`src/rtl/mips_pkg.sv`:
```
// Shared constants for the multicycle MIPS memory-access stage:
// instruction field positions, FSM states and access kinds.
package mips_pkg;

  localparam int OP_MSB    = 31;
  localparam int OP_LSB    = 26;
  localparam int FUNCT_MSB = 5;
  localparam int FUNCT_LSB = 0;

  typedef enum logic [1:0] {
    S_IDLE = 2'd0,
    S_BUSY = 2'd1,
    S_DONE = 2'd2
  } state_t;

  typedef enum logic [1:0] {
    K_FETCH = 2'd0,
    K_LOAD  = 2'd1,
    K_STORE = 2'd2
  } kind_t;

  // Store wins over fetch, fetch wins over load.
  function automatic kind_t pick_kind(input logic irw, input logic mw);
    kind_t k;
    if (mw) begin
      k = K_STORE;
    end else if (irw) begin
      k = K_FETCH;
    end else begin
      k = K_LOAD;
    end
    return k;
  endfunction

  function automatic logic multi_strobe(input logic a, input logic b, input logic c);
    return (a & b) | (a & c) | (b & c);
  endfunction

endpackage

```
`src/rtl/mem_timeout_ctr.sv`:
```
// 8-bit BUSY-cycle counter; expired flags the last permitted wait cycle.
module mem_timeout_ctr #(
  parameter int TIMEOUT = 255
) (
  input  logic clk,
  input  logic reset,
  input  logic i_clear,
  input  logic i_enable,
  output logic o_expired
);

  logic [7:0] r_count;

  // Clear has priority so a new transaction always starts counting from zero.
  always_ff @(posedge clk or negedge reset) begin
    if (!reset) begin
      r_count <= 8'd0;
    end else if (i_clear) begin
      r_count <= 8'd0;
    end else if (i_enable) begin
      r_count <= r_count + 8'd1;
    end
  end

  assign o_expired = (r_count == 8'(TIMEOUT - 1));

endmodule

```
`src/rtl/mem_iface_unit.sv`:
```
// Memory-access stage: converts controller strobes into one req/ack bus
// transaction, latches IR/MDR and stalls the controller while pending.
module mem_iface_unit
  import mips_pkg::*;
#(
  parameter int DATA_W  = 32,
  parameter int ADDR_W  = 32,
  parameter int TIMEOUT = 255
) (
  input  logic              clk,
  input  logic              reset,
  input  logic              iord,
  input  logic              irwrite,
  input  logic              memread,
  input  logic              memwrite,
  input  logic [ADDR_W-1:0] pc,
  input  logic [ADDR_W-1:0] aluout,
  input  logic [DATA_W-1:0] wdata,
  output logic              mem_req,
  output logic              mem_we,
  output logic [ADDR_W-1:0] mem_addr,
  output logic [DATA_W-1:0] mem_wdata,
  input  logic              mem_ack,
  input  logic [DATA_W-1:0] mem_rdata,
  output logic [DATA_W-1:0] instr,
  output logic [5:0]        op,
  output logic [5:0]        funct,
  output logic [DATA_W-1:0] mdr,
  output logic              stall,
  output logic              bus_err,
  output logic              proto_err
);

  state_t              r_state;
  state_t              w_next_state;
  kind_t               r_kind;
  logic                r_req;
  logic                r_we;
  logic [ADDR_W-1:0]   r_addr;
  logic [DATA_W-1:0]   r_wdata;
  logic [DATA_W-1:0]   r_instr;
  logic [DATA_W-1:0]   r_mdr;
  logic                r_bus_err;
  logic                r_proto_err;
  logic                w_start;
  logic                w_launch;
  logic                w_busy;
  logic                w_expired;
  logic                w_stall;

  assign w_start  = irwrite | memread | memwrite;
  assign w_launch = (r_state == S_IDLE) & w_start;
  assign w_busy   = (r_state == S_BUSY);

  mem_timeout_ctr #(
    .TIMEOUT (TIMEOUT)
  ) u_timeout (
    .clk       (clk),
    .reset     (reset),
    .i_clear   (w_launch),
    .i_enable  (w_busy),
    .o_expired (w_expired)
  );

  // State register.
  always_ff @(posedge clk or negedge reset) begin
    if (!reset) begin
      r_state <= S_IDLE;
    end else begin
      r_state <= w_next_state;
    end
  end

  // Next state and stall; an ack on the expiring cycle still counts as success.
  always_comb begin
    w_next_state = r_state;
    w_stall      = 1'b0;
    case (r_state)
      S_IDLE: begin
        if (w_start) begin
          w_next_state = S_BUSY;
          w_stall      = 1'b1;
        end else begin
          w_next_state = S_IDLE;
        end
      end
      S_BUSY: begin
        w_stall = 1'b1;
        if (mem_ack || w_expired) begin
          w_next_state = S_DONE;
        end else begin
          w_next_state = S_BUSY;
        end
      end
      S_DONE: begin
        w_next_state = S_IDLE;
      end
      default: begin
        w_next_state = S_IDLE;
      end
    endcase
  end

  // Bus request side: latch the winning access at launch, release on ack or abort.
  always_ff @(posedge clk or negedge reset) begin
    if (!reset) begin
      r_req       <= 1'b0;
      r_we        <= 1'b0;
      r_addr      <= '0;
      r_wdata     <= '0;
      r_kind      <= K_FETCH;
      r_bus_err   <= 1'b0;
      r_proto_err <= 1'b0;
    end else if (w_launch) begin
      r_req   <= 1'b1;
      r_we    <= memwrite;
      r_addr  <= iord ? aluout : pc;
      r_wdata <= wdata;
      r_kind  <= pick_kind(irwrite, memwrite);
      if (multi_strobe(irwrite, memread, memwrite)) begin
        r_proto_err <= 1'b1;
      end
    end else if (w_busy && (mem_ack || w_expired)) begin
      r_req <= 1'b0;
      if (!mem_ack) begin
        r_bus_err <= 1'b1;
      end
    end
  end

  // Read-data capture; acks outside BUSY are ignored.
  always_ff @(posedge clk or negedge reset) begin
    if (!reset) begin
      r_instr <= '0;
      r_mdr   <= '0;
    end else if (w_busy && mem_ack) begin
      if (r_kind == K_FETCH) begin
        r_instr <= mem_rdata;
      end else if (r_kind == K_LOAD) begin
        r_mdr <= mem_rdata;
      end
    end
  end

  assign mem_req   = r_req;
  assign mem_we    = r_we;
  assign mem_addr  = r_addr;
  assign mem_wdata = r_wdata;
  assign instr     = r_instr;
  assign op        = r_instr[OP_MSB:OP_LSB];
  assign funct     = r_instr[FUNCT_MSB:FUNCT_LSB];
  assign mdr       = r_mdr;
  assign stall     = w_stall;
  assign bus_err   = r_bus_err;
  assign proto_err = r_proto_err;

endmodule

```
`config.mk`:
```
export PLATFORM = ihp-sg13g2
export DESIGN_NAME = mem_iface_unit
export DESIGN_NICKNAME = d
export VERILOG_FILES = /design/src/rtl/mips_pkg.sv /design/src/rtl/mem_timeout_ctr.sv /design/src/rtl/mem_iface_unit.sv
export SDC_FILE = /design/constraint.sdc
export NUM_CORES = 1
export LEC_CHECK = 0
export ABC_AREA = 1
export BUFFER_PORTS_ARGS = -buffer_cell sg13g2_buf_2
export CORE_ASPECT_RATIO = 0.7
export CORE_MARGIN = 25
export CORE_UTILIZATION = 47
export CTS_BUF_LIST = sg13g2_buf_4 sg13g2_buf_8
export CTS_CLUSTER_SIZE = 8
export DETAILED_ROUTE_END_ITERATION = 10
export GPL_TIMING_DRIVEN = 0
export PLACE_DENSITY = 0.79
export SLEW_MARGIN = 25
export SYNTH_ARGS = -nofsm -noshare
export SYNTH_HDL_FRONTEND = slang
export SYNTH_SLANG_ARGS = --single-unit
```
`constraint.sdc`:
```
create_clock -name clk -period 1 [get_ports clk]
set_input_delay 0.2 -clock clk [delete_from_list [all_inputs] [get_ports clk]]
set_output_delay 0.2 -clock clk [all_outputs]
set_load 0.01 [all_outputs]
```
== Yosys cells after proc, flatten, opt, wreduce, memory -nomap -nowiden ==
Cells that the tools add are included.

* Output and inout bits: 145
* Word-level logic and storage cells: 49
* Input bits: 135
* Flip-flop bits (word level): 144

* Equal/unequal tests: 3
* Bitwise gates (word level): 11
* Reductions and logical operators: 11
* Add/subtract/negate cells: 1
* Mux-type cells: 12

{| class="wikitable"
|+ Operators with widths
! kind !! number
|-
| $mux W32 || 1
|-
| $mux W8 || 2
|-
| $add A8 B1 Y8 const B || 1
|-
| $eq A8 B8 Y1 const B || 1
|-
| $reduce_and A3 Y1 || 2
|-
| $mux W1 || 5
|-
| $and A1 B1 Y1 || 4
|-
| $eq A2 B1 Y1 const B || 2
|-
| $logic_not A2 Y1 || 2
|-
| $mux W2 || 2
|-
| $or A1 B1 Y1 || 4
|-
| $pmux W2 S2 || 1
|-
| $reduce_and A2 Y1 || 2
|-
| $reduce_bool A2 Y1 || 2
|-
| $not A1 Y1 || 3
|-
| $logic_and A1 B1 Y1 || 2
|-
| $pmux W1 S2 || 1
|-
| $logic_or A1 B1 Y1 || 1
|}

== Depth between registers and ports, before layout ==
* Depth in word-level cells: 5
* Gate-level depth with buffers: 8
* Depth with buffers taken out: 7

== By module ==
From an unflattened synthesis, not the netlist that was laid out.

* Cell total of the unflattened synthesis: 761
* Area, all modules: 12381.5 µm²

{| class="wikitable"
|+ By module, submodules not included
! module !! area each (µm²) !! times used !! cells an instance
|-
| mem_iface_unit || 11644.8 || 1 || 713
|-
| mem_timeout_ctr || 736.6 || 1 || 48
|}

== Worst setup path after synthesis ==
OpenSTA, ideal clock, no wires.

* Path kind: reg-to-reg
* Start: register r_state[0]
* End: register r_mdr[23], in the netlist mdr[23]
* Buffers on the path: 2
* Cell stages (with the launch flop): 9
* Setup time: 0.121 ns
* Setup slack: 0.083 ns
* Arrival: 0.796 ns
* Path through: dfrbpq_1 -> inv_4 -> nor2_2 -> inv_4 -> nor4_2 -> buf_8 -> buf_8 -> nor2_1 -> a21oi_2

* Word-level cells in the longest chain between the ends: 3

{| class="wikitable"
|+ RTL lines
! what !! RTL line !! RTL
|-
| from (decl) || mem_iface_unit.sv:34 || <nowiki>state_t r_state;</nowiki>
|-
| from (signal assigned) || mem_iface_unit.sv:70 || <nowiki>r_state <= w_next_state;</nowiki>
|-
| $eq A2 B1 Y1 || mem_iface_unit.sv:53 || <nowiki>assign w_busy = (r_state == S_BUSY);</nowiki>
|-
| $logic_and A1 B1 Y1 || mem_iface_unit.sv:136 || <nowiki>end else if (w_busy && mem_ack) begin</nowiki>
|-
| $reduce_and A3 Y1 (no line) || n/a ||
|-
| to (signal assigned) || mem_iface_unit.sv:140 || <nowiki>r_mdr <= mem_rdata;</nowiki>
|-
| to (decl) || mem_iface_unit.sv:42 || <nowiki>logic [DATA_W-1:0] r_mdr;</nowiki>
|}

No other way between the ends.
A chain may end at the register's enable or synchronous reset.

== Worst setup path in the final report ==
* Start: register r_state[0]
* End: register r_mdr[30], in the netlist mdr[30]

The elaborated chain is that of the path after synthesis.

==> summary.txt <==
Yosys
  – Simple-Gate Fraction of Synth Area: 11.9%
  – Cell taking the most area after synthesis: dfrbpq_1
  – Mux share of post-synthesis cell area: 5.14%
  – Syn_area_per_cell: 19.4 um^2
  – Xor and xnor fraction of the mapped netlist area: 0.129%
  – Top-area cell type share of the netlist area: between 60% and 70%
  – Distinct cells, synth: 23
  – Synthesized area: 0.0113 mm^2
  – Gate Count Post-Synth: 582
  – Post-synthesis sequential area ratio: 62.0%
  – Synth top area cells: dfrbpq_1, o21ai_1, nand2_1, mux2_1, a21oi_2
  – Complex-gate fraction of the synthesized area: 12.9%
  – Warnings, synthesis: 1
  – Largest family of logic cells by synthesized area: compound AO/OA/AOI/OAI gates
  – Seq cells post-synth: 143
  – Net Count, Synth: 717

Setup path
  – Reg2reg setup slack: -0.13 ns
  – Most used cell, CP: buf_16
  – CP Class: reg2reg
  – CP Launch Type: register
  – Crit. End Element: register
  – Crit path cell chain: inv_4 > nor2_2 > buf_2 > inv_4 > nor4_2 > buf_8 > buf_16 > buf_16 > buf_16 > nor2_2 > a21oi_2
  – WP data required: around 1.2 ns
  – Worst Path Max Fanout: 8
  – CP Data Arrival Time: 1.30 ns
  – Slowest CP cell: dfrbpq_2
  – CP max stage delay: approximately 0.20 ns

Timing
  – Setup violators final: 63
  – Tmin final: approximately 1.1 ns
  – RSZ-0062 raised after global routing: true
  – Pins over their fanout limit: 1
  – Fmax: 0.886 GHz
  – Post-layout worst setup margin: -0.129 ns
  – Rel. slew slack: 90.0%
  – Worst-margin pin slew: 0.251 ns
  – Final Cycle Share: 113%
  – Worst Skew: 0.00730 ns
  – Fin. max-slew vios: 0
  – Final-report hold violation count: 0
  – Worst hold slack: slightly below 0.09 ns

Cells and area
  – Ant. Diodes: 0
  – Synthesis-to-layout area growth: 52.6%
  – Number of nets in the layout: around 1,100
  – Register Area: 0.00701 mm^2
  – Area occupied by multi-input gates: roughly 0.0036 mm^2
  – # fillers: 926
  – Filler-free cell count of the finished design: approximately 1,000
  – Share of layout cells above drive strength 1: 46.9%
  – Final Util: 74.8%

Pwr
  – Worst vdd ir: roughly 42 mV
  – Pwr/cell area: 1530 mW/mm^2
  – Overall power: 26,400 uW
  – Lkg Pwr: 0.549 uW

Routing
  – WL per Instance: 31.3 um
  – DR iter-0 viols: 217
  – DRT Wirelength: 31,800 um
  – DR DRC count: 0
  – Vias/cell: 5.43
  – Remaining antenna violation count: 0
  – First-pass DRT Iterations: 4
  – Via count: between 5,000 and 6,000

Place
  – IO buf count: 278
  – Placer Congestion: ~0.6
  – Pre-CTS worst setup slack: -0.671 ns
  – Cell count after placement: 919
  – Final HPWL DP: 24,500 um

Die
  – Die ar.: 0.0423 mm^2
  – Core Region: 0.0231 mm^2
  – IO Pins: 280
  – Starting Density: 49.0%
  – Die Wd: 235 um
  – FP Rows: 33
  – Die Height: about 180 um
  – Tapcell count: 0

GRT
  – GR Util Metal3: ~15%
  – Antenna violations before repair: 0
  – GR Util Metal2: about a quarter
  – First-pass GRT wire length: 45,700 um
  – Vias in the first global route: 5,969
  – Most used routing layer: Metal2
  – Largest net degree at the start of global routing: 17
  – Metal4 GRT Util: 0.191%
  – GRT Util Overall: 9.68%
  – Grt total ovfl: 0

Clock network
  – Number of buffers created by CTS: 49
  – Cts hold-fix bufs: 0
  – Worst-Skew Late Latency: 0.30 ns
  – Clk buf depth: 3
  – CTS tree: done
  – Clk sinks: ~140
  – CTS clk-pin slew, worst paths: 0.03 ns
  – CTS Root Cell: buf_8
  – H-tree Lvls: 5

Run
  – Max-cap violations: 0

Status
  – Status: finished, violations left
  – Failing checks: fanout limit, setup timing

Min path
  – HP Class: in2reg
## worst paths after layout
| check | startpoint | to | cells after the start |
|---|---|---|---|
| max in group asynchronous | reset | mem_addr[19] | 6 |
| min | mem_rdata[16] | mdr[16] | 3 |
| min reg2reg | bus_err | bus_err | 1 |
| min in group asynchronous | reset | u_timeout.r_count[4] | 3 |
| max | r_state[0] | mdr[30] | 11 |
| max reg2reg | r_state[0] | mdr[30] | 11 |
## synth_stat cells
cell type  number
buf_8          15
buf_2           9
mux2_1         32
a21oi_2        28
inv_1          45
dfrbpq_1      143
nor2b_1         1
nand2b_1       33
a21o_1          2
inv_4           2
o21ai_1        99
nand2_1        81
a21oi_1        14
nor3_1          3
buf_1          19
nand4_1         1
nor2_1         39
nand3_1         6
nor2_2          3
buf_4           4
xor2_1          1
nor4_2          1
nand3b_1        1
## sequential cells by signal, summed over array words and instances (netlist names)
name and cells:
bus_err 1, r_state 2, instr 32, proto_err 1, mem_addr 32, r_kind 2
mdr 32, mem_wdata 32, mem_req 1, u_timeout.r_count 8
## critical path, delay by kind of cell, from the launching register on
kind	cells	cell delay (ns)
and+or+nand+nor	3	0.23
buffers and inverters	7	0.51
AOI/OAI and AO/OA	1	0.06
DFF	1	0.20
## report_power, final
part | switching, uW | internal (uW)
combinational | 3820 | 4690
sequential | 971 | 11400
clock | 1870 | 3630
## cells in the final DEF, fill, tap and decap left out, types with 2 or more instances in the layout
master and n:
buf_2 293, dfrbpq_1 142, o21ai_1 99, nand2_1 69
buf_8 67, buf_1 65, inv_1 60, buf_16 34
a21oi_2 33, nand2b_1 33, mux2_1 32, nor2_2 27
nor2_1 15, nand2_2 12, a21oi_1 9, nand3_1 6
buf_4 5, nor3_1 3, inv_4 2, a21o_1 2
## what timing repair did
action,4_1_cts,5_1_grt
setup endpoints to repair,136,134
pin swaps,18,22
resized for setup,128,42
setup buffers,28,12
## area by class of cell
type	count	area share [%]
inverters	47	1.55
clock buffers	49	6.71
plain buffers	45	5.49
repair buffers	370	24.5
clock inverters	15	0.474
multi-input cells	345	20.6
flip-flops and latches	143	40.7
## per-layer routing
| layer | share of wire [%] | routed length (um) | vias to the layer above |
|---|---|---|---|
| Metal5 | 0.0063 | 2 | - |
| Metal4 | 2.4 | 768 | 2 |
| Metal3 | 44 | 13900 | 86 |
| Metal2 | 54 | 17100 | 2548 |
| Metal1 | - | - | 2871 |
## cells by family (layout without fill, tap and decap cells)
kind of cell | Yosys count | after routing
XOR/XNOR | 1 | 1
multiplexers | 32 | 32
buffers and inverters | 94 | 526
flip-flops | 143 | 143
AO/OA/AOI/OAI | 143 | 143
AND/OR/NAND/NOR | 169 | 169
## per-stage QoR
step,setup TNS (ns),area (um^2)
6_report,-5.15,17200
2_1_floorplan,0,11300
3_5_place_dp,-69.53,14200
3_3_place_gp,-169.20,13800
5_1_grt,-10.47,17200
4_1_cts,-7.03,16800
No activity file was read; power rests on OpenSTA's default activity.
